This run uses the ASAP7 PDK with modified .lib files. The gates' delay, capacitance and power values were changed, so the results differ from those of the original ASAP7. The other PDK files (.lef, .gds, wire RC) are unchanged.

===== src/rtl/hv_pwm_intb_sched_pkg.sv =====
// Shared definitions for the single-wire PWM interrupt link (HV scheduler / LV decoder).
package hv_pwm_intb_sched_pkg;

  typedef enum logic [1:0] {
    ST_IDLE   = 2'd0,
    ST_TOGGLE = 2'd1,
    ST_GAP    = 2'd2
  } state_e;

  // Burst lengths: toggle count encodes the new interrupt level
  localparam int unsigned INTB_ASSERT_TOGGLES   = 1;
  localparam int unsigned INTB_DEASSERT_TOGGLES = 3;

  // LV detector window: a level must be held strictly between DN and UP cycles
  localparam int unsigned LV_DET_DN = 4;
  localparam int unsigned LV_DET_UP = 8;

  localparam int unsigned TOG_W = 2;

  // Number of toggles needed to signal the given target level (0 = assert)
  function automatic logic [TOG_W-1:0] burst_len(input logic target);
    return target ? TOG_W'(INTB_DEASSERT_TOGGLES) : TOG_W'(INTB_ASSERT_TOGGLES);
  endfunction

endpackage


===== src/rtl/hv_pwm_intb_sched.sv =====
// HV-side scheduler: serialises interrupt level changes into toggle bursts on hv_pwm_intb_n.
module hv_pwm_intb_sched
  import hv_pwm_intb_sched_pkg::*;
#(
  parameter int unsigned SYM_CYC = 6,
  parameter int unsigned GAP_CYC = 12
) (
  input  logic i_clk,
  input  logic i_rst_n,
  input  logic i_intb_n,
  input  logic i_resync_req,
  output logic o_hv_pwm_intb_n,
  output logic o_sent_intb_n,
  output logic o_busy,
  output logic o_burst_done
);

  localparam int unsigned CNT_W = $clog2(GAP_CYC + 1);

  // Timing parameters must keep each symbol inside the LV window and let LV time out between bursts
  if (SYM_CYC <= LV_DET_DN || SYM_CYC >= LV_DET_UP) begin : g_bad_sym_cyc
    $error("hv_pwm_intb_sched: SYM_CYC must lie strictly between LV_DET_DN and LV_DET_UP");
  end
  if (GAP_CYC < LV_DET_UP + 2) begin : g_bad_gap_cyc
    $error("hv_pwm_intb_sched: GAP_CYC must be at least LV_DET_UP + 2");
  end

  state_e           state_q, state_d;
  logic [CNT_W-1:0] cnt_q, cnt_d;
  logic [TOG_W-1:0] tog_q, tog_d;
  logic             target_q, target_d;
  logic             line_q, line_d;
  logic             sent_q, sent_d;
  logic             busy_q, busy_d;
  logic             done_q, done_d;
  logic             pend_q, pend_d;

  // State and output registers; line idles high out of reset
  always_ff @(posedge i_clk or negedge i_rst_n) begin
    if (!i_rst_n) begin
      state_q  <= ST_IDLE;
      cnt_q    <= '0;
      tog_q    <= '0;
      target_q <= 1'b1;
      line_q   <= 1'b1;
      sent_q   <= 1'b1;
      busy_q   <= 1'b0;
      done_q   <= 1'b0;
      pend_q   <= 1'b0;
    end else begin
      state_q  <= state_d;
      cnt_q    <= cnt_d;
      tog_q    <= tog_d;
      target_q <= target_d;
      line_q   <= line_d;
      sent_q   <= sent_d;
      busy_q   <= busy_d;
      done_q   <= done_d;
      pend_q   <= pend_d;
    end
  end

  // Next-state logic: launch, symbol timing and inter-burst gap
  always_comb begin
    state_d  = state_q;
    cnt_d    = cnt_q;
    tog_d    = tog_q;
    target_d = target_q;
    line_d   = line_q;
    sent_d   = sent_q;
    done_d   = 1'b0;
    pend_d   = pend_q | i_resync_req;

    unique case (state_q)
      ST_IDLE: begin
        // A resync arriving with a level change folds into the same burst
        if ((i_intb_n != sent_q) || pend_q || i_resync_req) begin
          target_d = i_intb_n;
          tog_d    = burst_len(i_intb_n);
          line_d   = ~line_q;
          cnt_d    = '0;
          pend_d   = 1'b0;
          state_d  = ST_TOGGLE;
        end
      end
      ST_TOGGLE: begin
        if (cnt_q == CNT_W'(SYM_CYC - 1)) begin
          cnt_d = '0;
          if (tog_q > TOG_W'(1)) begin
            line_d = ~line_q;
            tog_d  = tog_q - TOG_W'(1);
          end else begin
            state_d = ST_GAP;
          end
        end else begin
          cnt_d = cnt_q + CNT_W'(1);
        end
      end
      ST_GAP: begin
        if (cnt_q == CNT_W'(GAP_CYC - 1)) begin
          cnt_d   = '0;
          sent_d  = target_q;
          done_d  = 1'b1;
          state_d = ST_IDLE;
        end else begin
          cnt_d = cnt_q + CNT_W'(1);
        end
      end
      default: begin
        state_d = ST_IDLE;
        cnt_d   = '0;
      end
    endcase

    busy_d = (state_d != ST_IDLE);
  end

  assign o_hv_pwm_intb_n = line_q;
  assign o_sent_intb_n   = sent_q;
  assign o_busy          = busy_q;
  assign o_burst_done    = done_q;

endmodule

===== config.mk =====
export PLATFORM = asap7
export DESIGN_NAME = hv_pwm_intb_sched
export DESIGN_NICKNAME = d
export VERILOG_FILES = /design/src/rtl/hv_pwm_intb_sched_pkg.sv /design/src/rtl/hv_pwm_intb_sched.sv
export SDC_FILE = /design/constraint.sdc
export NUM_CORES = 1
export LEC_CHECK = 0
export BUFFER_PORTS_ARGS = -buffer_cell BUFx2_ASAP7_75t_R
export CAP_MARGIN = 20
export CORE_MARGIN = 1
export CORE_UTILIZATION = 52
export CORNER = TC
export DETAILED_ROUTE_END_ITERATION = 16
export GPL_TIMING_DRIVEN = 1
export PLACE_DENSITY = 0.86
export SETUP_SLACK_MARGIN = 20.0
export SYNTH_ARGS = -nofsm -noshare
export SYNTH_HDL_FRONTEND = slang
export SYNTH_SLANG_ARGS = --single-unit
export TC_NLDM_LIB_FILES = /design/modified/asap7sc7p5t_AO_RVT_TT_nldm_211120.lib /design/modified/asap7sc7p5t_INVBUF_RVT_TT_nldm_220122.lib /design/modified/asap7sc7p5t_OA_RVT_TT_nldm_211120.lib /design/modified/asap7sc7p5t_SIMPLE_RVT_TT_nldm_211120.lib /design/modified/asap7sc7p5t_SEQ_RVT_TT_nldm_220123.lib

===== constraint.sdc =====
# times in ps, capacitances in fF
create_clock -name i_clk -period 230 [get_ports i_clk]
set_clock_uncertainty 20 [all_clocks]
set_input_delay 46 -clock i_clk [delete_from_list [all_inputs] [get_ports i_clk]]
set_output_delay 46 -clock i_clk [all_outputs]
set_load 10 [all_outputs]

===== asap7_excerpts/config.mk =====
# Excerpt of asap7/config.mk
# The design's config.mk overrides what is set with ?=.
export DONT_USE_CELLS          = *x1p*_ASAP7* *xp*_ASAP7*
export DONT_USE_CELLS          += SDF* ICG*
export IO_PLACER_H             ?= M4
export IO_PLACER_V             ?= M5
export PLACE_DENSITY ?= 0.60
export MIN_ROUTING_LAYER       ?= M2
export MIN_CLK_ROUTING_LAYER   ?= M4
export MAX_ROUTING_LAYER       ?= M7

===== asap7_excerpts/tech.lef =====
# Excerpt of asap7/lef/asap7_tech_1x_201209.lef
LAYER M1
  TYPE ROUTING ;
  DIRECTION VERTICAL ;
  PITCH 0.036 ;
  WIDTH 0.018 ;
END M1
LAYER M2
  TYPE ROUTING ;
  DIRECTION HORIZONTAL ;
  WIDTH 0.018 ;
  PITCH 0.045 0.036 ;
END M2
LAYER M3
  TYPE ROUTING ;
  DIRECTION VERTICAL ;
  PITCH 0.036 ;
  WIDTH 0.018 ;
END M3
LAYER M4
  TYPE ROUTING ;
  DIRECTION HORIZONTAL ;
  PITCH 0.048 ;
  WIDTH 0.024 ;
END M4
LAYER M5
  TYPE ROUTING ;
  DIRECTION VERTICAL ;
  PITCH 0.048 ;
  WIDTH 0.024 ;
END M5
LAYER M6
  TYPE ROUTING ;
  DIRECTION HORIZONTAL ;
  PITCH 0.064 ;
  WIDTH 0.032 ;
END M6
LAYER M7
  TYPE ROUTING ;
  DIRECTION VERTICAL ;
  PITCH 0.064 ;
  WIDTH 0.032 ;
  TYPE ROUTING ;
  DIRECTION VERTICAL ;
END M7
# Excerpt of asap7/lef/asap7sc7p5t_28_R_1x_220121a.lef
SITE asap7sc7p5t
  CLASS CORE ;
  SIZE 0.054 BY 0.270 ;
END asap7sc7p5t

===== asap7_excerpts/setRC.tcl =====
# Excerpt of asap7/setRC.tcl
# kohm/um and fF/um, for estimates until the routed wires are extracted.
set_layer_rc -layer M2 -resistance 4.62311E-02 -capacitance 1.84542E-01
set_layer_rc -layer M3 -resistance 3.63251E-02 -capacitance 1.53955E-01
set_layer_rc -layer M4 -resistance 2.03083E-02 -capacitance 1.89434E-01
set_layer_rc -layer M5 -resistance 1.93005E-02 -capacitance 1.71593E-01
set_layer_rc -layer M6 -resistance 1.18619E-02 -capacitance 1.76146E-01
set_layer_rc -layer M7 -resistance 1.25311E-02 -capacitance 1.47030E-01
set_wire_rc -signal -resistance 3.23151E-02 -capacitance 1.73323E-01
set_wire_rc -clock -resistance 5.13971E-02 -capacitance 1.44549E-01

===== asap7_excerpts/modified/cells.lib =====
/* modified .lib (not the original values) */
/* Excerpt of the modified library that the flow read. Cells: for some kinds of gate, the type with
   the most total area after synthesis. It also covers part of the worst setup path after synthesis.
   Delay tables are given for some arcs of that path, cut to the rows and columns near its slews and
   loads. Where several tables fit an arc's edges, the slowest sets its delay; tables that set no
   delay on this path are left out. The other tables are samples, cut to their first index points.
   Units and nominal conditions, the same in each file, are given once. Everything else is left out.
   */
/* /design/modified/asap7sc7p5t_AO_RVT_TT_nldm_211120.lib (modified) */
library (asap7sc7p5t_AO_RVT_TT_nldm_211120) {
  delay_model : table_lookup;
  capacitive_load_unit (1,ff);
  leakage_power_unit : "1pW";
  time_unit : "1ps";
  voltage_unit : "1V";
  nom_voltage : 0.7;
  lu_table_template (delay_template_7x7_x1) {
    variable_1 : input_net_transition;
    variable_2 : total_output_net_capacitance;
  }
  cell (AO21x1_ASAP7_75t_R) {
    area : 0.08748;
    leakage_power () {
      value : 163.8;
    }
    pin (Y) {
      direction : output;
      function : "(A1 * A2) + (B)";
      max_capacitance : 46.08;
      timing () {
        related_pin : "A1";
        timing_sense : positive_unate;
        timing_type : combinational;
        cell_rise (delay_template_7x7_x1) {
          index_1 ("5, 10, 20");
          index_2 ("0.72, 1.44, 2.88");
          values ( \
            "17.5016, 20.9368, 27.1787", \
            "18.6646, 22.098, 28.3343", \
            "20.8007, 24.2378, 30.4868" \
          );
        }
      }
    }
    pin (A1) {
      direction : input;
      capacitance : 0.644989;
      rise_capacitance : 0.644989;
      fall_capacitance : 0.635076;
    }
    pin (A2) {
      direction : input;
      capacitance : 0.661223;
      rise_capacitance : 0.661223;
      fall_capacitance : 0.660748;
    }
    pin (B) {
      direction : input;
      capacitance : 0.662055;
      rise_capacitance : 0.654832;
      fall_capacitance : 0.662055;
    }
  }
}
/* /design/modified/asap7sc7p5t_INVBUF_RVT_TT_nldm_220122.lib (modified) */
library (asap7sc7p5t_INVBUF_RVT_TT_nldm_211120) {
  lu_table_template (delay_template_7x7_x1) {
    variable_1 : input_net_transition;
    variable_2 : total_output_net_capacitance;
  }
  power_lut_template (power_template_7x7_x1) {
    variable_1 : input_transition_time;
    variable_2 : total_output_net_capacitance;
  }
  cell (BUFx6f_ASAP7_75t_R) {
    area : 0.1458;
    leakage_power () {
      value : 401.087;
    }
    pin (Y) {
      direction : output;
      function : "A";
      max_capacitance : 184.32;
      timing () {
        related_pin : "A";
        timing_sense : positive_unate;
        timing_type : combinational;
        cell_fall (delay_template_7x7_x1) {
          index_1 ("10, 20");
          index_2 ("5.76, 11.52");
          values ( \
            "19.5375, 23.2295", \
            "23.0093, 26.7018" \
          );
        }
      }
    }
    pin (A) {
      direction : input;
      capacitance : 1.23896;
      rise_capacitance : 1.23774;
      fall_capacitance : 1.23896;
    }
  }
  cell (INVx1_ASAP7_75t_R) {
    area : 0.04374;
    leakage_power () {
      value : 50.6472;
    }
    pin (Y) {
      direction : output;
      function : "!A";
      max_capacitance : 46.08;
      timing () {
        related_pin : "A";
        timing_sense : negative_unate;
        timing_type : combinational;
        cell_rise (delay_template_7x7_x1) {
          index_1 ("5, 10");
          index_2 ("0.72, 1.44, 2.88");
          values ( \
            "6.63086, 9.4476, 14.9525", \
            "8.35139, 11.1513, 16.6204" \
          );
        }
      }
      internal_power () {
        related_pin : "A";
        rise_power (power_template_7x7_x1) {
          index_1 ("5, 10");
          index_2 ("0.72, 1.44, 2.88");
          values ( \
            "0.0632195, 0.0648736, 0.0659911", \
            "0.0604432, 0.0620038, 0.0624816" \
          );
        }
      }
    }
    pin (A) {
      direction : input;
      capacitance : 0.588932;
      rise_capacitance : 0.588932;
      fall_capacitance : 0.588665;
    }
  }
}
/* /design/modified/asap7sc7p5t_OA_RVT_TT_nldm_211120.lib (modified) */
library (asap7sc7p5t_OA_RVT_TT_nldm_211120) {
  lu_table_template (delay_template_7x7_x1) {
    variable_1 : input_net_transition;
    variable_2 : total_output_net_capacitance;
  }
  cell (OA211x2_ASAP7_75t_R) {
    area : 0.11664;
    pin (Y) {
      direction : output;
      function : "(A1 * B * C) + (A2 * B * C)";
      max_capacitance : 92.16;
      timing () {
        related_pin : "B";
        timing_sense : positive_unate;
        timing_type : combinational;
        when : "(A1 * A2 * C)";
        cell_fall (delay_template_7x7_x1) {
          index_1 ("10, 20, 40");
          index_2 ("1.44, 2.88");
          values ( \
            "30.5734, 33.9288", \
            "33.3127, 36.652", \
            "39.6141, 42.9092" \
          );
        }
      }
    }
    pin (A1) {
      direction : input;
      capacitance : 0.605234;
      rise_capacitance : 0.599073;
      fall_capacitance : 0.605234;
    }
    pin (A2) {
      direction : input;
      capacitance : 0.640966;
      rise_capacitance : 0.640647;
      fall_capacitance : 0.640966;
    }
    pin (B) {
      direction : input;
      capacitance : 0.488327;
      rise_capacitance : 0.488327;
      fall_capacitance : 0.480561;
    }
    pin (C) {
      direction : input;
      capacitance : 0.501523;
      rise_capacitance : 0.501523;
      fall_capacitance : 0.490861;
    }
  }
  cell (OA21x2_ASAP7_75t_R) {
    area : 0.10206;
    leakage_power () {
      value : 206.274;
    }
    pin (Y) {
      direction : output;
      function : "(A1 * B) + (A2 * B)";
      max_capacitance : 92.16;
    }
    pin (A1) {
      direction : input;
      capacitance : 0.687808;
      rise_capacitance : 0.67846;
      fall_capacitance : 0.687808;
    }
    pin (A2) {
      direction : input;
      capacitance : 0.725265;
      rise_capacitance : 0.724066;
      fall_capacitance : 0.725265;
    }
    pin (B) {
      direction : input;
      capacitance : 0.710091;
      rise_capacitance : 0.710091;
      fall_capacitance : 0.700738;
    }
  }
}
/* /design/modified/asap7sc7p5t_SIMPLE_RVT_TT_nldm_211120.lib (modified) */
library (asap7sc7p5t_SIMPLE_RVT_TT_nldm_211120) {
  lu_table_template (delay_template_7x7_x1) {
    variable_1 : input_net_transition;
    variable_2 : total_output_net_capacitance;
  }
  power_lut_template (power_template_7x7_x1) {
    variable_1 : input_transition_time;
    variable_2 : total_output_net_capacitance;
  }
  cell (AND2x2_ASAP7_75t_R) {
    area : 0.08748;
    leakage_power () {
      value : 163.267;
    }
    pin (Y) {
      direction : output;
      function : "(A * B)";
      max_capacitance : 92.16;
      timing () {
        related_pin : "A";
        timing_sense : positive_unate;
        timing_type : combinational;
        cell_rise (delay_template_7x7_x1) {
          index_1 ("5, 10, 20");
          index_2 ("1.44, 2.88");
          values ( \
            "18.6405, 22.0778", \
            "19.8025, 23.2294", \
            "22.017, 25.4381" \
          );
        }
      }
      internal_power () {
        related_pin : "B";
        rise_power (power_template_7x7_x1) {
          index_1 ("5, 10, 20");
          index_2 ("1.44, 2.88");
          values ( \
            "0.176848, 0.184854", \
            "0.173432, 0.181351", \
            "0.167279, 0.171875" \
          );
        }
      }
    }
    pin (A) {
      direction : input;
      capacitance : 0.473659;
      rise_capacitance : 0.473659;
      fall_capacitance : 0.460701;
    }
    pin (B) {
      direction : input;
      capacitance : 0.515796;
      rise_capacitance : 0.515504;
      fall_capacitance : 0.515796;
    }
  }
  cell (NAND2x1_ASAP7_75t_R) {
    area : 0.08748;
    leakage_power () {
      value : 91.2355;
    }
    pin (Y) {
      direction : output;
      function : "(!A) + (!B)";
      max_capacitance : 46.08;
      timing () {
        related_pin : "A";
        timing_sense : negative_unate;
        timing_type : combinational;
        cell_rise (delay_template_7x7_x1) {
          index_1 ("5, 10, 20");
          index_2 ("0.72, 1.44, 2.88");
          values ( \
            "6.64134, 8.53843, 12.2386", \
            "7.7392, 9.69856, 13.3864", \
            "10.0804, 12.0029, 15.7364" \
          );
        }
      }
    }
    pin (A) {
      direction : input;
      capacitance : 1.25753;
      rise_capacitance : 1.25753;
      fall_capacitance : 1.21154;
    }
    pin (B) {
      direction : input;
      capacitance : 1.25772;
      rise_capacitance : 1.25583;
      fall_capacitance : 1.25772;
    }
  }
  cell (NOR2x1_ASAP7_75t_R) {
    area : 0.08748;
    leakage_power () {
      value : 105.04;
    }
    pin (Y) {
      direction : output;
      function : "(!A * !B)";
      max_capacitance : 46.08;
      timing () {
        related_pin : "A";
        timing_sense : negative_unate;
        timing_type : combinational;
        cell_rise (delay_template_7x7_x1) {
          index_1 ("5, 10, 20");
          index_2 ("0.72, 1.44");
          values ( \
            "5.69764, 7.42002", \
            "6.6207, 8.35668", \
            "8.08626, 10.018" \
          );
        }
      }
    }
    pin (A) {
      direction : input;
      capacitance : 1.31178;
      rise_capacitance : 1.2625;
      fall_capacitance : 1.31178;
    }
    pin (B) {
      direction : input;
      capacitance : 1.33251;
      rise_capacitance : 1.33251;
      fall_capacitance : 1.32927;
    }
  }
  cell (OR4x1_ASAP7_75t_R) {
    area : 0.10206;
    leakage_power () {
      value : 128.799;
    }
    pin (Y) {
      direction : output;
      function : "(A) + (B) + (C) + (D)";
      max_capacitance : 46.08;
      timing () {
        related_pin : "C";
        timing_sense : positive_unate;
        timing_type : combinational;
        cell_fall (delay_template_7x7_x1) {
          index_1 ("5, 10, 20");
          index_2 ("0.72, 1.44, 2.88");
          values ( \
            "33.0953, 36.834, 42.9209", \
            "34.0603, 37.8054, 43.8836", \
            "35.9202, 39.6792, 45.741" \
          );
        }
      }
    }
    pin (A) {
      direction : input;
      capacitance : 0.745219;
      rise_capacitance : 0.745219;
      fall_capacitance : 0.740622;
    }
    pin (B) {
      direction : input;
      capacitance : 0.689819;
      rise_capacitance : 0.676343;
      fall_capacitance : 0.689819;
    }
    pin (C) {
      direction : input;
      capacitance : 0.684721;
      rise_capacitance : 0.671286;
      fall_capacitance : 0.684721;
    }
    pin (D) {
      direction : input;
      capacitance : 0.70904;
      rise_capacitance : 0.69349;
      fall_capacitance : 0.70904;
    }
  }
  cell (TIEHIx1_ASAP7_75t_R) {
    area : 0.04374;
    leakage_power () {
      value : 0.850528;
    }
    pin (H) {
      direction : output;
      function : "1";
    }
  }
  cell (XNOR2x2_ASAP7_75t_R) {
    area : 0.16038;
    leakage_power () {
      value : 458.882;
    }
    pin (Y) {
      direction : output;
      function : "(A * B) + (!A * !B)";
      max_capacitance : 92.16;
      timing () {
        related_pin : "B";
        timing_sense : negative_unate;
        timing_type : combinational;
        when : "!A";
        cell_fall (delay_template_7x7_x1) {
          index_1 ("20, 40, 80");
          index_2 ("1.44, 2.88");
          values ( \
            "22.5605, 24.711", \
            "24.8755, 27.0231", \
            "28.1967, 30.3288" \
          );
        }
      }
    }
    pin (A) {
      direction : input;
      capacitance : 1.20609;
      rise_capacitance : 1.20081;
      fall_capacitance : 1.20609;
    }
    pin (B) {
      direction : input;
      capacitance : 1.16603;
      rise_capacitance : 1.16603;
      fall_capacitance : 1.03635;
    }
  }
}
/* /design/modified/asap7sc7p5t_SEQ_RVT_TT_nldm_220123.lib (modified) */
library (asap7sc7p5t_SEQ_RVT_TT_nldm_220123) {
  lu_table_template (delay_template_7x7) {
    variable_1 : input_net_transition;
    variable_2 : total_output_net_capacitance;
  }
  power_lut_template (passive_power_template_7x1) {
    variable_1 : input_transition_time;
  }
  cell (DFFASRHQNx1_ASAP7_75t_R) {
    area : 0.37908;
    leakage_power () {
      value : 277.013;
    }
    pin (QN) {
      direction : output;
      function : "IQN";
      max_capacitance : 46.08;
      timing () {
        related_pin : "CLK";
        timing_sense : non_unate;
        timing_type : rising_edge;
        cell_rise (delay_template_7x7) {
          index_1 ("5, 10");
          index_2 ("1.44, 2.88");
          values ( \
            "53.649, 61.7515", \
            "55.2858, 63.3939" \
          );
        }
      }
    }
    pin (CLK) {
      direction : input;
      capacitance : 0.435125;
      rise_capacitance : 0.435125;
      fall_capacitance : 0.43343;
      internal_power () {
        when : "(!D * !RESETN * !SETN * !QN)";
        rise_power (passive_power_template_7x1) {
          index_1 ("5, 10, 20");
          values ( \
            "0.224292, 0.221851, 0.217752" \
          );
        }
      }
    }
    pin (D) {
      direction : input;
      capacitance : 0.527978;
      rise_capacitance : 0.527978;
      fall_capacitance : 0.52523;
    }
    pin (RESETN) {
      direction : input;
      capacitance : 0.695403;
      rise_capacitance : 0.695403;
      fall_capacitance : 0.693085;
    }
    pin (SETN) {
      direction : input;
      capacitance : 1.01468;
      rise_capacitance : 1.01261;
      fall_capacitance : 1.01468;
    }
    ff (IQN,IQNN) {
      clear : "!SETN";
      clocked_on : "CLK";
      next_state : "!D";
      preset : "!RESETN";
    }
  }
}

The following results are with the modified .lib, not the original.
# After elaboration in Yosys (flattened, before gate mapping)
# Index checks and enable logic that the tools add are counted.
# word_totals
word_cells	52
out_inout_bits	4
input_bits	4
register_bits	14
# classes
n_lt_le_gt_ge	1
n_mux	22
n_eq_ne	8
n_reduce_logical	8
bitwise	2
addsub	2
# op_table
cell	count
2-bit two-way mux	8
4-bit two-way mux	3
4-bit case mux with 3 select lines	1
1-bit two-way mux	7
2-bit inequality test (second input constant)	3
2-bit case mux with 3 select lines	1
4-bit by 1-bit adder with 4-bit output (second input constant)	1
4-bit by 3-bit equality test with 1-bit output (second input constant)	1
4-bit equality test (second input constant)	1
2-bit case mux with 2 select lines	1
2-bit AND reduction	2
4-bit AND reduction	1
2-bit nonzero test	2
2-bit by 1-bit equality test with 1-bit output (second input constant)	1
2-bit equality test (second input constant)	1
2-bit by 1-bit greater-than comparator with 1-bit output (second input constant)	1
2-bit logical NOT	1
1-bit logical OR	2
1-bit case mux with 2 select lines	1
2-bit by 1-bit subtractor with 2-bit output (second input constant)	1
1-bit inequality test	1
1-bit NOT	1
1-bit OR	1

# Longest topological paths before layout
# depth
depth_word	6
ltp_mapped	6

# Least setup slack after synthesis
# Ideal clock, no wire load.
# synth_timing
path_type	register to register
from	register sent_q, in the netlist o_sent_intb_n
to	register line_q, in the netlist o_hv_pwm_intb_n
t_arrival_ps	190.4
stages_incl_launch_ff	6
setup_time_ps	17.3
period_less_slack_ps	227.7
path_buffers	1
setup_slack_ps	2.3
path_cell_list	DFFASRHQNx1 -> XNOR2x2 -> OR4x1 -> BUFx6f -> OA211x2 -> XNOR2x2
# synth_via
elab_chain_cells	5
# synth_rtl
item	line	text
from (decl)	hv_pwm_intb_sched.sv:33	logic sent_q, sent_d;
from (signal assigned)	hv_pwm_intb_sched.sv:56	sent_q <= sent_d;
1-bit inequality test	hv_pwm_intb_sched.sv:77	if ((i_intb_n != sent_q) || pend_q || i_resync_req) begin
1-bit logical OR (2 in a row)	hv_pwm_intb_sched.sv:77	
2-bit inequality test (no source line)	n/a	
4-bit AND reduction (no source line)	n/a	
to (signal assigned)	hv_pwm_intb_sched.sv:55	line_q <= line_d;
to (decl)	hv_pwm_intb_sched.sv:32	logic line_q, line_d;
# No other way between the ends.
# A chain may end at the register's enable or synchronous reset.

# Worst setup path in the final report
# layout_timing
from	register sent_q, in the netlist o_sent_intb_n
to	register cnt_q[1]
# layout_via
elab_chain_cells	4
# layout_rtl
item	line	text
1-bit inequality test	hv_pwm_intb_sched.sv:77	
1-bit logical OR (2 in a row)	hv_pwm_intb_sched.sv:77	
2-bit inequality test (no source line)	n/a	
to (signal assigned)	hv_pwm_intb_sched.sv:52	cnt_q <= cnt_d;
to (decl)	hv_pwm_intb_sched.sv:29	logic [CNT_W-1:0] cnt_q, cnt_d;
# No other way between the ends.

# The excerpt's cells in the synthesized netlist
# synth_cell_usage
cell_type	count	total_area_um2
DFFASRHQNx1	14	5.307
AND2x2	7	0.612
INVx1	14	0.612
AO21x1	6	0.525
OR4x1	5	0.510
BUFx6f	3	0.437
NOR2x1	5	0.437
XNOR2x2	2	0.321
OA21x2	3	0.306
NAND2x1	3	0.262
OA211x2	2	0.233
TIEHIx1	1	0.044
types not in the excerpt (15)	22	2.610
total	87	12.218

# Worst setup path after synthesis, arc by arc
# Ideal clock, no wire load.
# synth_launch
path_type	register to register
launch_clock_arrival_ps	0.0
# synth_path_arcs
cell_type	arc	edges	in_slew_ps	load_fF	arc_delay_ps	t_out_ps
DFFASRHQNx1	CLK->QN	rise->rise	0.0	2.47	57.8	57.8
XNOR2x2	B->Y	rise->fall	33.8	2.00	25.0	82.8
OR4x1	C->Y	fall->fall	8.3	1.24	36.4	119.2
BUFx6f	A->Y	fall->fall	16.3	6.62	22.3	141.5
OA211x2	B->Y	fall->fall	12.0	1.76	31.9	173.4
XNOR2x2	B->Y	fall->rise	13.9	0.53	17.0	190.4
# synth_capture
t_arrival_ps	190.4
required_ps	192.7
setup_slack_ps	2.3

The following results are with the modified .lib, not the original.
==> Flow_metrics.wiki <==
{| class="wikitable"
! Metric !! Value
|-
| Type of destination of the critical path || flop
|-
| Most common cell after layout, fill and taps aside || BUFx3_ASAP7_75t_R
|-
| Worst skew pair latency || 42 ps
|-
| Remaining global-route overflow || 0
|-
| Violated checks || hold timing, setup timing
|-
| Global-route wire length before repair || 395 um
|-
| Global placer's final weighted congestion || 0.4970
|-
| Total number of vias || ~980
|-
| H-tree level count || 1
|-
| Element type at the critical path start || flop
|-
| VDD IR max || 10.42 mV
|-
| DRT Pass-1 Iters || 3
|-
| Critical Path AT || ~240 ps
|-
| Sink count of the clock tree || 14
|-
| Violation count after the first detailed-route iteration || 13
|-
| Fin crit period || approximately 230 ps
|-
| Number of standard-cell rows in the floorplan || 17
|-
| Post-route design area || ~17 um2
|-
| Placement Cell Area || 14.54 um2
|-
| Area of the die || between 40 and 50 um2
|-
| Number of setup violations in the final report || 3
|-
| Category of the most critical setup path || reg -> reg
|-
| Via count of the first global-routing pass || between 800 and 900
|-
| Final net count || about 140
|-
| Area grow syn2layout || 40.22%
|-
| Number of max-slew violations in the final report || 0
|-
| I/O Buffers || 7
|-
| Power per Cell Area || 23,920 nW/um2
|-
| Height of the die || roughly 6.8 um
|-
| Clock tree from TritonCTS || built
|-
| Cells after synthesis || 87
|-
| Maximum buffer depth of the clock tree || 2
|-
| Data required time of the worst path || 236 ps
|-
| HPWL reported at the end of detailed placement || 150.4 um
|-
| Final worst setup slack || -2.306 ps
|-
| Cell count after placement || 144
|-
| Number of remaining DRC errors || 0
|-
| Number of maximum-capacitance constraint violations || 0
|-
| Initial standard-cell utilization of the core || 55.39%
|-
| Routed WL || 263 um
|-
| Average routed wire per standard cell || around 1.6 um
|-
| Number of distinct standard cells referenced by the synthesized netlist || 27
|-
| Worst Reg-to-Reg Cells || 5
|-
| ANT nets after route || 0
|-
| Post-synthesis instance area || roughly 12 um2
|-
| Max Clock Freq || 4305 MHz
|-
| Reg clk slew, reported paths || 25 ps
|-
| Filler cell count in the final layout || 100
|-
| Unrepaired setup endpoints after global routing || yes
|-
| Warnings from Yosys || 1
|-
| Ports || 8
|-
| Post-detailed-route via-to-cell ratio || 5.886
|-
| Inserted Clock Buffers || 3
|-
| Post-route non-filler standard cell count || between 150 and 200
|-
| Post-synthesis cell type with the largest combined area || DFFASRHQNx1_ASAP7_75t_R
|-
| Run status || finished with violations
|-
| Post-synthesis sequential element count || 14
|-
| Setup TNS || -4.752 ps
|-
| Final Cycle Share || 101.0%
|-
| Maximum number of pins on one net before global-route repair || 15
|-
| Share of the synthesized area in the top cell type || 43.44%
|-
| Global-route usage over all layers || under 10%
|-
| Portion of the post-synthesis area used by sequential elements || 43.44%
|-
| Leakage power of the design || 16.47 nW
|-
| Most frequent cells in the layout || BUFx3_ASAP7_75t_R (23), DFFASRHQNx1_ASAP7_75t_R (14), TIEHIx1_ASAP7_75t_R (14)
|-
| Die W || slightly below 7 um
|-
| Number of failing hold endpoints at the final stage || 6
|-
| Hold/Removal Path Class || in -> async
|-
| Number of inserted diodes || 0
|-
| Layout cell share with drive strength beyond 1 || about half
|-
| Average footprint of a synthesized cell || 0.1404 um2
|-
| Leading cell types by total area after synthesis || DFFASRHQNx1_ASAP7_75t_R (43%), AND2x2_ASAP7_75t_R (5.0%), INVx1_ASAP7_75t_R (5.0%), AO21x1_ASAP7_75t_R (4.3%), OR4x1_ASAP7_75t_R (4.2%)
|-
| Root buffer cell || BUFx2_ASAP7_75t_R
|-
| Relative slew slack || between 80% and 90%
|-
| Transition at the pin with the smallest max-transition slack || ~60 ps
|-
| Core Footprint || 22.06 um2
|-
| Largest fanout of any net on the critical path || 4
|-
| Hold slack || -0.2857 ps
|}
==> timing repair <==
item | 4_1_cts | 5_1_grt
setup endpoints to repair | 13 | 13
gates resized for setup | 21 | 1
hold buffers | 1 | 0
pin swaps | 5 | 7
setup buffers | 10 | 7
hold endpoints to repair | 14 | 0
==> worst max-delay path: stages (launching register included) <==
cell and delay (ps):
DFFASRHQNx1_ASAP7_75t_R 66, XNOR2x2_ASAP7_75t_R 25, OR4x1_ASAP7_75t_R 46, BUFx6f_ASAP7_75t_R 28, AOI21x1_ASAP7_75t_R 12, AO21x1_ASAP7_75t_R 18
==> metrics by stage <==
stage	power, mW	worst slack, ps	hold WS (ps)	utilization [%]
global placement	0.2971	-0.9773	34.32	65.90
finish	0.4098	-2.306	-0.2857	77.66
global route	0.4219	-8.415	0.3821	77.66
CTS	0.3886	-0.8523	0.1004	74.36
detailed placement	0.2996	-1.944	34.53	65.90
floorplan	0.2707	3.844	0.6658	-
==> metal layers <==
metal | GRT usage [%] | wire [um]
M2 | 13.00 | 85
M3 | 13.75 | 143
M4 | 2.401 | 30
M5 | 2.102 | 4
M6 | 0 | 0
M7 | 0 | 0
==> final timing paths <==
check	startpoint	end	slack (ps)
max	o_sent_intb_n	cnt_q[1]	-2
min	i_rst_n	tog_q[0]	-0.3
max reg2reg	o_sent_intb_n	cnt_q[1]	-2
min reg2reg	target_q	o_sent_intb_n	40
max in group asynchronous	i_rst_n	o_hv_pwm_intb_n	152
min in group i_clk	i_resync_req	pend_q	7
==> synth_stat cells (all sizes together) <==
cell type	n
OAI21	1
INV	14
AND5	1
NOR2	5
DFFASRHQN	14
OR5	1
AND4	2
AO32	2
NAND2	4
OR2	2
OA21	3
BUF	6
OA31	1
XOR2	1
OR4	5
AO22	1
OA211	2
XNOR2	2
AO21	6
AO211	1
AOI21	3
TIEHI	1
AND2	7
OR3	2
==> flip-flops by register name, indices dropped and copies added, names as in the netlist <==
name and count:
o_burst_done 1, o_sent_intb_n 1, o_hv_pwm_intb_n 1, tog_q 2, state_q 2, cnt_q 4, o_busy 1, pend_q 1
target_q 1
==> report_power, final <==
group	total (mW)	internal (mW)	switching, mW	leakage [nW]
clock	0.0502	0.0268	0.0235	0.435
sequential	0.107	0.0867	0.0206	2.31
combinational	0.252	0.119	0.133	13.7
total	0.410	0.232	0.178	16.5
==> final cells by class <==
| cell class | count | area (um2) | area share, % |
|---|---|---|---|
| Multi-Input combinational cell | 52 | 5.774 | 33.70 |
| Inverter | 14 | 0.7290 | 4.255 |
| Clock buffer | 4 | 0.3937 | 2.298 |
| Sequential cell | 14 | 5.307 | 30.98 |
| Tap cell | 34 | 0.9914 | 5.787 |
| Timing Repair Buffer | 34 | 3.324 | 19.40 |
| Tie cell | 14 | 0.6124 | 3.574 |
==> logic make-up after synthesis <==
group / after synthesis / share of synthesized area [%]
compound gates: 20 / 19.21
xor+xnor: 3 / 3.938
buf+inv: 20 / 10.50
flops: 14 / 43.44
other cells: 1 / 0.3580
simple gates: 29 / 22.55
No activity file was read; power rests on OpenSTA's default activity.
